<file path="src/rtl/spm_pkg.sv">
// spm_pkg: shared state encoding, slot offsets and constants for the SPM sequencer
package spm_pkg;
    typedef enum logic [1:0] {ST_LOAD, ST_WAIT, ST_OUT} state_t;
    localparam int SLOT_A1 = 0;
    localparam int SLOT_W1 = 1;
    localparam int SLOT_B1 = 2;
    localparam int SLOT_W2 = 3;
    localparam logic [7:0] FP_EXP_ALL1 = 8'hFF;
    localparam int SPM_LATENCY_DEF = 24;
endpackage

</file>
<file path="src/rtl/spm_seq_word_bank.sv">
// spm_seq_word_bank: shadow parameter file, atomically committed to the flattened SPM inputs
module spm_seq_word_bank
    import spm_pkg::*;
#(
    parameter int DATA_W    = 32,
    parameter int N_NEURONS = 3,
    localparam int NW       = 4 * N_NEURONS,
    localparam int IDX_W    = $clog2(NW)
) (
    input  logic                        clk,
    input  logic                        areset,
    input  logic                        we,
    input  logic [IDX_W-1:0]            widx,
    input  logic [DATA_W-1:0]           wdata,
    input  logic                        commit,
    output logic [N_NEURONS*DATA_W-1:0] o_a1,
    output logic [N_NEURONS*DATA_W-1:0] o_w1,
    output logic [N_NEURONS*DATA_W-1:0] o_b1,
    output logic [N_NEURONS*DATA_W-1:0] o_w2
);
    logic [DATA_W-1:0] shadow [NW];
    logic [DATA_W-1:0] nxt    [NW];
    // The word written on the commit edge must be visible in the same commit
    for (genvar k = 0; k < NW; k++) begin : g_nxt
        assign nxt[k] = (we && widx == IDX_W'(k)) ? wdata : shadow[k];
    end
    always_ff @(posedge clk) begin
        if (areset) begin
            for (int i = 0; i < NW; i++) shadow[i] <= '0;
            o_a1 <= '0;
            o_w1 <= '0;
            o_b1 <= '0;
            o_w2 <= '0;
        end else begin
            if (we) shadow[widx] <= wdata;
            if (commit) begin
                for (int n = 0; n < N_NEURONS; n++) begin
                    o_a1[n*DATA_W +: DATA_W] <= nxt[4*n+SLOT_A1];
                    o_w1[n*DATA_W +: DATA_W] <= nxt[4*n+SLOT_W1];
                    o_b1[n*DATA_W +: DATA_W] <= nxt[4*n+SLOT_B1];
                    o_w2[n*DATA_W +: DATA_W] <= nxt[4*n+SLOT_W2];
                end
            end
        end
    end
endmodule

</file>
<file path="src/rtl/spm_sequencer.sv">
// spm_sequencer: serial parameter loader, fixed-latency SPM wait and result stream
// Optional NaN flag on the result is enabled by defining SPM_SEQ_NAN_CHECK_EN.
module spm_sequencer
    import spm_pkg::*;
#(
    parameter int DATA_W    = 32,
    parameter int N_NEURONS = 3,
    parameter int LATENCY   = SPM_LATENCY_DEF
) (
    input  logic                        clk,
    input  logic                        areset,
    input  logic                        s_valid,
    output logic                        s_ready,
    input  logic [DATA_W-1:0]           s_data,
    output logic [N_NEURONS*DATA_W-1:0] o_a1,
    output logic [N_NEURONS*DATA_W-1:0] o_w1,
    output logic [N_NEURONS*DATA_W-1:0] o_b1,
    output logic [N_NEURONS*DATA_W-1:0] o_w2,
    input  logic [DATA_W-1:0]           i_spm_result,
    output logic                        m_valid,
    input  logic                        m_ready,
    output logic [DATA_W-1:0]           m_data,
    output logic                        m_err,
    output logic                        busy
);
    localparam int NW    = 4 * N_NEURONS;
    localparam int IDX_W = $clog2(NW);
    state_t           state, state_nxt;
    logic [IDX_W-1:0] idx;
    logic [7:0]       cnt;
    logic             accept, commit, cap;
    assign s_ready = (state == ST_LOAD) && !areset;
    assign accept  = s_valid && s_ready;
    assign commit  = accept && (idx == IDX_W'(NW - 1));
    assign cap     = (state == ST_WAIT) && (cnt == 8'(LATENCY - 1));
    assign m_valid = (state == ST_OUT);
    assign busy    = (state != ST_LOAD);
    always_comb begin
        state_nxt = state;
        if (commit) state_nxt = ST_WAIT;
        if (cap) state_nxt = ST_OUT;
        if (m_valid && m_ready) state_nxt = ST_LOAD;
    end
    always_ff @(posedge clk) begin
        if (areset) begin
            state  <= ST_LOAD;
            idx    <= '0;
            cnt    <= '0;
            m_data <= '0;
        end else begin
            state <= state_nxt;
            if (accept) idx <= commit ? '0 : idx + 1'b1;
            if (state == ST_WAIT) cnt <= cap ? 8'd0 : cnt + 8'd1;
            if (cap) m_data <= i_spm_result;
        end
    end
`ifdef SPM_SEQ_NAN_CHECK_EN
    logic err_q;
    always_ff @(posedge clk) begin
        if (areset) err_q <= 1'b0;
        else if (cap) err_q <= (i_spm_result[30:23] == FP_EXP_ALL1) && (|i_spm_result[22:0]);
    end
    assign m_err = err_q;
`else
    assign m_err = 1'b0;
`endif
    spm_seq_word_bank #(.DATA_W(DATA_W), .N_NEURONS(N_NEURONS)) u_bank (
        .clk    (clk),
        .areset (areset),
        .we     (accept),
        .widx   (idx),
        .wdata  (s_data),
        .commit (commit),
        .o_a1   (o_a1),
        .o_w1   (o_w1),
        .o_b1   (o_b1),
        .o_w2   (o_w2)
    );
endmodule
</file>
<file path="config.mk">
export PLATFORM = asap7
export DESIGN_NAME = spm_sequencer
export DESIGN_NICKNAME = d
export VERILOG_FILES = /design/src/rtl/spm_pkg.sv /design/src/rtl/spm_seq_word_bank.sv /design/src/rtl/spm_sequencer.sv
export SDC_FILE = /design/constraint.sdc
export NUM_CORES = 1
export LEC_CHECK = 0
export ABC_AREA = 1
export BUFFER_PORTS_ARGS = -buffer_cell BUFx3_ASAP7_75t_R
export CORE_AREA = 1 1 35 31.8
export CORNER = BC
export CTS_CLUSTER_SIZE = 16
export DETAILED_ROUTE_END_ITERATION = 16
export DIE_AREA = 0 0 36 32.8
export HOLD_SLACK_MARGIN = 12.0
export PLACE_DENSITY = 0.77
export SYNTH_ARGS = -nofsm -noshare
export SYNTH_HDL_FRONTEND = slang
export SYNTH_HIERARCHICAL = 1
export SYNTH_MINIMUM_KEEP_SIZE = 0
export SYNTH_SLANG_ARGS = --single-unit
export TNS_END_PERCENT = 100
</file>
<file path="constraint.sdc">
# times in ps, capacitances in fF
create_clock -name clk -period 310 [get_ports clk]
set_clock_uncertainty 20 [all_clocks]
set_input_delay 31 -clock clk [delete_from_list [all_inputs] [get_ports clk]]
set_output_delay 31 -clock clk [all_outputs]
set_load 2 [all_outputs]
</file>
### After elaboration in Yosys (flattened, before gate mapping)

Memory sizes are Yosys's and may differ from the RTL's. A register that Yosys moved wholly into a read port is not among the register bits.
Index checks and enable logic that the tools add are counted.

| storage, ports and cells | value |
|---|---|
| register bits after elaboration | 142 |
| bits in latches | 0 |
| memory bits (writable) | 384 |
| bits in read-only memories | 0 |
| input port bits | 68 |
| output and inout port bits | 420 |
| logic and storage cells | 43 |
| memories kept | 1 |

| operators by class | value |
|---|---|
| add/sub/neg operators | 2 |
| multipliers | 0 |
| divide/modulo/power cells | 0 |
| $lt $le $gt $ge | 0 |
| eq/ne operators | 6 |
| shift-type cells | 0 |
| multiplexer cells | 14 |
| bitwise gates (word level) | 0 |
| reductions and logical operators | 14 |

Memory list:

| name | depth | width | read ports | clocked after Yosys merged registers in | wr ports | line | RTL |
|---|---|---|---|---|---|---|---|
| u_bank.shadow | 12 | 32 | 11 | 11 | 12 | spm_seq_word_bank.sv:21 | `logic [DATA_W-1:0] shadow [NW];` |

Operator list:

| cell | count |
|---|---|
| $mux 32 | 3 |
| $reduce_or 32->1 | 1 |
| $add 8x1->8 const B | 1 |
| $eq 8x5->1 const B | 1 |
| $mux 4 | 2 |
| $mux 8 | 1 |
| $logic_and 1x1->1 | 7 |
| $mux 1 | 6 |
| $add 4x1->4 const B | 1 |
| $eq 4x2->1 const B | 1 |
| $eq 4x3->1 const B | 1 |
| $eq 4x4->1 const B | 1 |
| $mux 2 | 2 |
| $reduce_bool 2->1 | 2 |
| $reduce_or 3->1 | 1 |
| $eq 2x1->1 const B | 1 |
| $eq 2x2->1 const B | 1 |
| $logic_not 2->1 | 1 |
| $reduce_or 2->1 | 1 |
| $logic_not 1->1 | 1 |

### Logic depth before layout (Yosys ltp)

Gate-level depths: netlist of the first run.

| logic depth | value |
|---|---|
| depth after elaboration | 8 |
| gate-level depth with buffers | 10 |
| gate-level depth less buffers | 8 |

### Cells and area by module

Netlist of the first run, hierarchy kept.

Modules (own cells, without submodules):

| module | times used | cells an instance | area an instance (sq um) | sequential area each (sq um) |
|---|---|---|---|---|
| spm_seq_word_bank | 1 | 4051 | 529.254 | 223.949 |
| spm_sequencer | 1 | 282 | 39.118 | 13.414 |

### Worst setup path after synthesis of the first run

OpenSTA, ideal clock, no wires.

| timing path | value |
|---|---|
| path kind | register to register |
| from | register state[1] |
| to | register u_bank.o_w1[78], read port of u_bank.shadow |
| library setup time | 14.7 ps |
| data arrival time | 247.2 ps |
| data required time | 275.3 ps |
| path slack | 28.1 ps |
| stages on the path, launching flop included | 10 |
| buffers on the path | 3 |
| clock period less this slack | 281.9 ps |
| path through | DFFHQNx1 > NAND2x2 > NOR3x2 > AND3x1 > BUFx2 > INVx1 > BUFx2 > BUFx2 > AO21x1 > AOI21x1 |

| on the way | value |
|---|---|
| cells in the longest elaborated chain, start to end | 4 |

RTL lines:

| item | line | RTL |
|---|---|---|
| from (decl) | spm_sequencer.sv:28 | `state_t state, state_nxt;` |
| from (signal assigned) | spm_sequencer.sv:51 | `state <= state_nxt;` |
| $logic_not 2->1 | spm_sequencer.sv:32 | `assign s_ready = (state == ST_LOAD) && !areset;` |
| $logic_and 1x1->1 | spm_sequencer.sv:32 |  |
| $logic_and 1x1->1 | spm_sequencer.sv:33 | `assign accept = s_valid && s_ready;` |
| net accept | spm_sequencer.sv:31 | `logic accept, commit, cap;` |
| $logic_and 1x1->1 | spm_sequencer.sv:34 | `assign commit = accept && (idx == IDX_W'(NW - 1));` |
| net commit | spm_sequencer.sv:31 |  |
| to (decl) | spm_seq_word_bank.sv:17 | `output logic [N_NEURONS*DATA_W-1:0] o_w1,` |

The timed path passes the listed nets, and every way through them passes these cells.
A chain may end at the register's enable or synchronous reset.

### Final worst setup path of the first run

| timing path | value |
|---|---|
| from | register state[1] |
| to | register u_bank.o_a1[52], read port of u_bank.shadow |

| on the way | value |
|---|---|
| cells in the longest elaborated chain, start to end | 4 |

RTL lines:

| item | line | RTL |
|---|---|---|
| $logic_not 2->1 | spm_sequencer.sv:32 |  |
| $logic_and 1x1->1 | spm_sequencer.sv:32 |  |
| $logic_and 1x1->1 | spm_sequencer.sv:33 |  |
| net accept | spm_sequencer.sv:31 |  |
| $logic_and 1x1->1 | spm_sequencer.sv:34 |  |
| to (decl) | spm_seq_word_bank.sv:16 | `output logic [N_NEURONS*DATA_W-1:0] o_a1,` |

The timed path passes the listed nets, and every way through them passes these cells.

==> results.yml, run 1 <==
status:
  run_status: "finished, violations left"
  violations: "slew limit"
setup_path:
  end_kind: "flop"
  crit_top_cell: "BUFx3"
  critPathRequiredTime_ps: 361
  arrival_ps: 355
  path_cells: "NAND2x2 > NOR3x2 > BUFx3 > NAND2x2 > BUFx3 > NOR3x2 > BUFx3 > AOI21x1 > BUFx2 > AOI21x1 > BUFx2"
  cp_slowest_cell: "DFFHQNx1"
  critical_path_class: "reg -> reg"
  startpoint_type: "flop"
  crit_fanout: 15
  max_stage_delay_ps: 44
final_layout:
  postLayoutCoreUtil_pct: 63.0
  ff_latch_area_sq_um: 237
  nFillCells: 5204
  multi_input_area_sq_um: 270
  antennaDiodeCount: 0
  layout-drive-gt1-share_pct: 23.4
  syn2layout_area_growth_pct: 14.9
  nets: 5114
clock_network:
  clock_sinks: 814
  cts_buffers: 56
  insertion_delay_ps: 81
  cts.path.max_buffers: 3
  clk_pin_slew_ps: 12
  htreeDepth: 2
  cts_tree: "done"
  cts_root_buf: "BUFx8"
grt:
  track_usage_pct: 14.8
  grt_pass1_vias: 37000
  grt_first_pass_wirelength_microns: 22000
  grt_max_degree: 124
  overflow: 0
place:
  dp_slack_ps: 22.8
  gp_congestion: 0.566
  dp_hpwl_microns: 9440
  io_buffers: 486
floorplan:
  die_h_microns: 32.8
  core_sq_um: 1040
  start_util_pct: 54.8
  die_x_microns: 36
  io_pins: 488
  row_count: 113
  die-area_sq_um: 1180
logic_synthesis:
  netlist_area_sq_um: 568
  syn_area_per_cell_sq_um: 0.131
  yosys_register_bits: 814
  synth.net_count: 4401
  yosysWarnings: 545
  yosys.area.top_type: "DFFHQNx1"
  synth_most_common_cell: "DFFHQNx1"
  synth_ff_type: "DFFHQNx1"
  synth_top_area_share_pct: 41.8
  synthTopCellsByArea: "DFFHQNx1, AOI21x1, OAI21x1"
  async_flop_share_pct: 0
  ys_seq_area_share_pct: 41.8
  synth.top_cells.by_count: "DFFHQNx1, AOI21x1, INVx1, OAI21x1, AO21x1"
  syn_inst: 4333
  synth_cell_types: 32
sta:
  slew_violations: 60
  hold_viol: 0
  period_needed_ps: 304
  slew_headroom_pct: -17.0
  setup_viol_count_final: 0
  fmax_ghz: 3.29
  worstMarginPinSlew_ps: 374
  setup_slack_ps: 5.85
  fin_crit_sh_pct: 98.1
  fin_setup_tns_ps: 0
  rsz0062_at_grt: "false"
routing:
  routed_wl_microns: 14900
  drt_iter0_drc: 732
  dr.max_layer_used: "M6"
  m4_length_microns: 1760
  postRouteAntennaNets: 0
  wl_m2_microns: 5420
  avgRoutedWirePerCell_microns: 2.79
  vias: 41400
  drc: 0
  drt-pass1-iter-count: 6
  wl_m3_microns: 7250
  viasPerCell: 7.76
worst_hold_path:
  hold_path_class: "reg -> reg"
pwr:
  p_per_area_nw_per_um2: 11800
  peakVddDrop_v: 0.00810
  p_leak_uw: 0.424
flow_run:
  max_cap_viol_count: 0
[final cells by class]
| cell class | count | area share (%) |
|---|---|---|
| multi-input cells | 2497 | 41.3 |
| inverters | 606 | 4.10 |
| repair buffers | 1070 | 14.1 |
| well taps | 283 | 1.26 |
| clock inverters | 1 | 0.0580 |
| clock buffers | 59 | 2.76 |
| flip-flops and latches | 814 | 36.3 |
| tie cells | 1 | 0.00670 |
[state kept, by name, summed over array words and instances, names as in the netlist]
name	count
u_bank/shadow	384
u_bank/o_a1	96
u_bank/o_b1	96
u_bank/o_w1	96
u_bank/o_w2	96
m_data	32
cnt	8
idx	4
state	2
[where the power goes]
group / switching [uW] / internal (uW) / leakage [uW]
registers: 13.4 / 3990 / 0.134
clock network: 1440 / 1660 / 0.0183
logic: 425 / 148 / 0.272
total: 1880 / 5800 / 0.424
[cells by family after synthesis]
logic type,after synthesis,synth area share [%]
compound gates,1756,33.4
buf+inv,1021,10.8
flops,814,41.8
simple gates,740,14.0
xor+xnor,1,0.0282
other cells,1,0.00770
[layout by cell type, fill, tap and decap left out, types with 5 or more instances in the layout]
master / n
BUFx3: 598
NOR2x2: 11
NAND2x1: 399
BUFx2: 409
NOR3x2: 6
AOI21x1: 678
BUFx16f: 54
BUFx6f: 56
DFFHQNx1: 814
OAI21x1: 551
NAND3x1: 162
OA21x2: 8
NAND2x2: 9
INVx1: 596
AO21x1: 516
BUFx8: 5
NOR2x1: 144
[routing by layer]
layer | global-route usage, % | vias up
M1 | - | 15300
M2 | 34.6 | 22800
M3 | 30.1 | 2782
M4 | 4.62 | 426
M5 | 2.86 | 2
M6 | 0 | 0
M7 | 0 | -
[through the flow]
stage	instance area [sq um]	cells	total power (uW)	hold slack [ps]
after global placement	602	4836	4600	14.6
after floorplan	568	4333	4530	14.0
after CTS	650	5305	7670	12.0
final	653	5331	7690	15.1
after global routing	653	5331	7820	14.9
after detailed placement	602	4836	4610	15.0
[worst paths after layout]
path / from / end / slack (ps) / cells after the start
setup / recovery: state[1]$_SDFFE_PP0P_ / u_bank/o_a1[52]$_SDFFE_PP0P_ / 6 / 11
hold / removal: u_bank/shadow[6][18]$_SDFFCE_PN0P_ / u_bank/shadow[6][18]$_SDFFCE_PN0P_ / 15 / 1
setup reg to reg: state[1]$_SDFFE_PP0P_ / u_bank/o_a1[52]$_SDFFE_PP0P_ / 6 / 11
hold reg to reg: u_bank/shadow[6][18]$_SDFFCE_PN0P_ / u_bank/shadow[6][18]$_SDFFCE_PN0P_ / 15 / 1
[critical path: cells and delay by family (launching register included)]
family                 cells  cell delay, ps
AO/OA/AOI/OAI              2              19
flip-flops                 1              44
AND/OR/NAND/NOR            4              80
buffers and inverters      5             117
[repair_timing]
item	CTS	global route
endpoints found under the hold margin	768	0
setup buffers	0	25
endpoints found under the setup margin	0	18
hold buffers	409	0
gates resized for setup	0	2
(Power assumes the default switching activity.)
==> run 2: changes to the inputs <==
CORE_AREA = 1 1 33.6 30.5   (was 1 1 35 31.8)
DIE_AREA = 0 0 34.6 31.5   (was 0 0 36 32.8)
PLACE_DENSITY = 0.83   (was 0.77)
==> run 2 against run 1 <==
  * The run ends with slew limit, setup timing unresolved
  * Critical endpoint is now u_bank/o_a1[91]$_SDFFE_PP0P_
  * Sequential power about the same
  * Critical path type unchanged
  * Maximum frequency down 4.9%
  * First-iteration DRC count up 22%
  * Clock power about the same
  * Largest power group unchanged
  * Sequential cell count unchanged
  * Worst hold slack worse by 0.24 ps
  * Cell area down 0.47%
  * Core utilization up 5.4 points
  * Clock-buffer cell count unchanged
  * Global-route usage up 1.2 points
==> results.yml, run 2 (synthesized netlist as in run 1, its figures left out) <==
grt:
  track_usage_pct: 16.0
  grt_first_pass_wirelength_microns: 22100
  grt_max_degree: 130
  grt_pass1_vias: 37600
  overflow: 0
clock_network:
  insertion_delay_ps: 81
  clk_pin_slew_ps: 12
  clock_sinks: 814
  cts.path.max_buffers: 3
  cts_buffers: 56
  cts_tree: "done"
  htreeDepth: 2
  cts_root_buf: "BUFx8"
final_layout:
  ff_latch_area_sq_um: 237
  postLayoutCoreUtil_pct: 68.5
  nets: 5081
  multi_input_area_sq_um: 270
  layout_commonest_cell: "DFFHQNx1"
  largest_register_ffs: 384
  nFillCells: 4605
  fin_cells: 5286
  layout-drive-gt1-share_pct: 22.9
  syn2layout_area_growth_pct: 14.4
  antennaDiodeCount: 0
  top_register: "u_bank/shadow"
  final_cell_mix: "DFFHQNx1, AOI21x1, INVx1"
sta:
  fmax_ghz: 3.13
  period_needed_ps: 320
  setup_viol_count_final: 21
  hold_viol: 0
  slew_headroom_pct: -6.27
  setup_slack_ps: -9.87
  worstMarginPinSlew_ps: 340
  fin_setup_tns_ps: -156
  rsz0062_at_grt: "false"
  fin_crit_sh_pct: 103
  slew_violations: 38
flow_run:
  max_cap_viol_count: 0
routing:
  m4_length_microns: 2010
  viasPerCell: 7.91
  drt_iter0_drc: 896
  postRouteAntennaNets: 0
  drc: 0
  wl_m3_microns: 7220
  avgRoutedWirePerCell_microns: 2.82
  vias: 41800
  drt-pass1-iter-count: 4
  wl_m2_microns: 5210
  routed_wl_microns: 14900
status:
  run_status: "finished, violations left"
  violations: "slew limit, setup timing"
floorplan:
  die_h_microns: 31.5
  io_pins: 488
  row_count: 108
  die-area_sq_um: 1090
  start_util_pct: 59.9
  die_x_microns: 34.6
  core_sq_um: 950
setup_path:
  max_stage_delay_ps: 44
  path_buf_inv: 1
  crit_fanout: 70
  path_cells: "NAND2x2 > NOR3x2 > AND3x4 > BUFx6f > AOI21x1"
  startpoint_type: "flop"
  end_kind: "flop"
  cpLargestDelayFamily: "simple AND/OR/NAND/NOR gates"
  critPathRequiredTime_ps: 350
  cp_slowest_cell: "DFFHQNx1"
  arrival_ps: 360
  critical_path_class: "reg -> reg"
worst_hold_path:
  hold_path_class: "in -> reg"
pwr:
  power.switching_uw: 1870
  seqPwrFrac_pct: 52.2
  p_per_area_nw_per_um2: 11800
  p_leak_uw: 0.422
  clockPowerShare_pct: 40.4
  p_int_uw: 5800
  switching_share_pct: 24.4
  p_comb_share_pct: 7.4
  peakVddDrop_v: 0.00748
place:
  dp_hpwl_microns: 9410
  io_buffers: 486
  placed_cells: 4815
  gp_congestion: 0.579
run 2: cell count changes in the layout (fill, tap and decap cells not counted), sizes merged:
| cell | delta |
|---|---|
| BUF | -33 |
run 2: layout make-up:
class	count	area share (%)
Clock inverter	1	0.0583
Tie cell	1	0.00673
Clock buffer	59	2.77
Inverter	606	4.13
Timing Repair Buffer	1037	13.8
Tap cell	271	1.22
Multi-Input combinational cell	2497	41.5
Sequential cell	814	36.5
run 2: final timing paths:
kind	start	cells after the start	slack, ps	to
worst min-delay path	areset	5	15	u_bank/shadow[10][29]$_SDFFCE_PN0P_
worst max-delay path	state[0]$_SDFFE_PP0P_	5	-10	u_bank/o_a1[91]$_SDFFE_PP0P_
worst min register to register	u_bank/shadow[2][18]$_SDFFCE_PN0P_	1	15	u_bank/shadow[2][18]$_SDFFCE_PN0P_
worst max register to register	state[0]$_SDFFE_PP0P_	5	-10	u_bank/o_a1[91]$_SDFFE_PP0P_
run 2: tightest hold or removal path: stages:
cell	delay, ps
BUFx2	10
BUFx2	13
BUFx12	17
BUFx6f	24
NOR2x1	19
run 2: metrics by stage:
step / power, uW / hold slack, ps / setup WS (ps) / area [sq um]
4_1_cts: 7660 / 12.1 / 5.90 / 650
5_1_grt: 7790 / 15.5 / 0.740 / 650
6_report: 7670 / 14.8 / -9.87 / 650
3_3_place_gp: 4600 / 14.6 / 31.8 / 602
2_1_floorplan: 4530 / 14.0 / 28.1 / 568
3_5_place_dp: 4610 / 15.0 / 30.4 / 602
run 2: repair_timing:
| item | CTS | global route |
|---|---|---|
| setup buffers | 0 | 2 |
| setup endpoints to repair | 0 | 14 |
| hold buffers | 409 | 0 |
| endpoints found under the hold margin | 754 | 0 |
| resized for setup | 0 | 2 |
run 2: per-layer routing:
layer	up-vias	global-route usage (%)	part of all wire [%]
M3	3268	32.3	48
M4	459	4.93	13
M1	15300	-	-
M2	22800	37.7	35
M7	-	0	0
M6	0	0	0
M5	0	3.27	3.2
run 2: power by group through the flow:
| stage | registers, uW | clock network (uW) | logic, uW |
|---|---|---|---|
| 2_1_floorplan | 4130 | 0 | 398 |
| 6_report | 4010 | 3100 | 568 |
| 3_3_place_gp | 4130 | 0 | 474 |
| 4_1_cts | 4010 | 3090 | 559 |
| 5_1_grt | 4000 | 3200 | 582 |
| 3_5_place_dp | 4130 | 0 | 476 |
==> run 3: changes to the inputs <==
RECOVER_POWER = 100   (was not set)
==> run 3 against run 2 <==
  * The run still ends with slew limit, setup timing unresolved
  * Sequential power hardly changed
  * Register-to-register slack got worse by 9 ps
  * Sequential share of layout area rose by 0.48 points
  * Worst hold slack improved by 0.17 ps
  * Maximum frequency down 2.7%
  * Via count shrank 0.10%
  * Total power decreased by 0.11%
  * Core utilization down 0.88 points
  * Worst setup slack worse by 9.0 ps
  * Combinational power down 2%
  * Cell count is the same
==> results.yml, run 3 (synthesized netlist as in run 1, its figures left out) <==
floorplan:
  die_x_microns: 34.6
  die_h_microns: 31.5
  core_sq_um: 950
  row_count: 108
  io_pins: 488
  start_util_pct: 59.9
  die-area_sq_um: 1090
final_layout:
  layout-drive-gt1-share_pct: 22.8
  largest_register_ffs: 384
  fin_cells: 5286
  ff_latch_area_sq_um: 237
  final_cell_mix: "BUFx2, DFFHQNx1, AOI21x1"
  layout_commonest_cell: "BUFx2"
  nFillCells: 4920
  top_register: "u_bank/shadow"
  multi_input_area_sq_um: 269
  nets: 5081
  syn2layout_area_growth_pct: 12.9
  antennaDiodeCount: 0
place:
  placed_cells: 4815
  gp_congestion: 0.579
  dp_hpwl_microns: 9410
  io_buffers: 486
grt:
  grt_pass1_vias: 37600
  overflow: 0
  grt_first_pass_wirelength_microns: 22100
  grt_max_degree: 130
  track_usage_pct: 16.0
setup_path:
  r2r_slack_ps: -19
  max_stage_delay_ps: 44
  path_cells: "NAND2x2 > NOR3x2 > AND3x4 > BUFx4f > AOI21x1"
  arrival_ps: 369
  r2r-end: "u_bank/o_a1[91]$_SDFFE_PP0P_"
  end_kind: "flop"
  critical_path_class: "reg -> reg"
  startpoint_type: "flop"
  path_buf_inv: 1
  cp_slowest_cell: "DFFHQNx1"
  r2r-start: "state[0]$_SDFFE_PP0P_"
  cpLargestDelayFamily: "simple AND/OR/NAND/NOR gates"
  crit_fanout: 70
  rr_worst_depth: 5
  critPathRequiredTime_ps: 350
  cp.depth: 5
pwr:
  p_leak_uw: 0.404
  peakVddDrop_v: 0.00746
  p_per_area_nw_per_um2: 11900
sta:
  fmax_ghz: 3.04
  fin_crit_sh_pct: 106
  slew_violations: 39
  slew_headroom_pct: -16.8
  hold_viol: 0
  period_needed_ps: 329
  fin_setup_tns_ps: -511
  rsz0062_at_grt: "false"
  setup_slack_ps: -18.9
  hold_slack_ps: 15.0
  worstMarginPinSlew_ps: 374
  setup_viol_count_final: 55
clock_network:
  cts_tree: "done"
  cts.path.max_buffers: 3
  htreeDepth: 2
  cts_buffers: 56
  insertion_delay_ps: 82
  clock_sinks: 814
  cts_root_buf: "BUFx8"
  clk_pin_slew_ps: 11
worst_hold_path:
  hold_path_end: "u_bank/shadow[2][18]$_SDFFCE_PN0P_"
  hold_path_class: "reg -> reg"
  min_from: "u_bank/shadow[2][18]$_SDFFCE_PN0P_"
  whs_path_depth: 1
routing:
  viasPerCell: 7.90
  routed_wl_microns: 14900
  drt_iter0_drc: 905
  postRouteAntennaNets: 0
  drc: 0
  vias: 41800
  drt-pass1-iter-count: 4
  avgRoutedWirePerCell_microns: 2.82
flow_run:
  max_cap_viol_count: 0
status:
  violations: "slew limit, setup timing"
  run_status: "finished, violations left"
-- run 3: changes by cell type in the layout (fill, tap and decap cells not counted), moves of 3 or more --
cell    delta
BUFx2    +452
BUFx6f    -16
NOR2x1     +3
BUFx3    -435
NOR2x2     -3
-- run 3: final cells by class --
class | instances | share of cell area (%)
multi-input combinational | 2497 | 42.0
sequential | 814 | 37.0
timing repair buffer | 1037 | 12.7
inverter | 606 | 4.18
clock buffer | 59 | 2.80
tap | 271 | 1.23
clock inverter | 1 | 0.0591
tie | 1 | 0.00682
-- run 3: what timing repair did --
| item | CTS | global route |
|---|---|---|
| hold endpoints to repair | 754 | 0 |
| resized for setup | 0 | 2 |
| setup buffers | 0 | 2 |
| hold buffers | 409 | 0 |
| endpoints found under the setup margin | 0 | 14 |
-- run 3: worst reg2reg max path: cells and delay by family, from the launching register on --
| kind | cells | stage delay, ps |
|---|---|---|
| buffers and inverters | 1 | 28 |
| and+or+nand+nor | 3 | 73 |
| AOI/OAI and AO/OA | 1 | 146 |
| DFF | 1 | 44 |
-- run 3: where the power goes --
part           switching, uW  internal [uW]
Clock                   1430           1660
Sequential              13.5           3990
Combinational            422            137
Total                   1870           5790
-- run 3: worst max-delay path by stage --
stage	startpoint	end	slack, ps
final	state[0]$_SDFFE_PP0P_	u_bank/o_a1[91]$_SDFFE_PP0P_	-19
after global routing	state[0]$_SDFFE_PP0P_	u_bank/o_b1[15]$_SDFFE_PP0P_	2
after CTS	state[0]$_SDFFE_PP0P_	u_bank/o_w1[20]$_SDFFE_PP0P_	6
after detailed placement	idx[2]$_SDFFE_PP0P_	u_bank/o_a1[19]$_SDFFE_PP0P_	30
after global placement	idx[2]$_SDFFE_PP0P_	u_bank/o_a1[19]$_SDFFE_PP0P_	32
after floorplan	state[1]$_SDFFE_PP0P_	u_bank/o_w1[78]$_SDFFE_PP0P_	28
-- run 3: per-layer routing --
layer	routed length (microns)	track usage, %
M2	5200	37.7
M3	7230	32.3
M4	2010	4.93
M5	461	3.27
M6	0	0
M7	0	0
-- run 3: stage by stage --
stage / cell area, sq um / util [%] / total power (uW) / setup WS (ps)
final: 642 / 67.6 / 7660 / -18.9
after global placement: 602 / 63.4 / 4600 / 31.8
after global routing: 642 / 67.6 / 7780 / 2.08
after floorplan: 568 / - / 4530 / 28.1
after CTS: 650 / 68.4 / 7660 / 5.90
after detailed placement: 602 / 63.4 / 4610 / 30.4
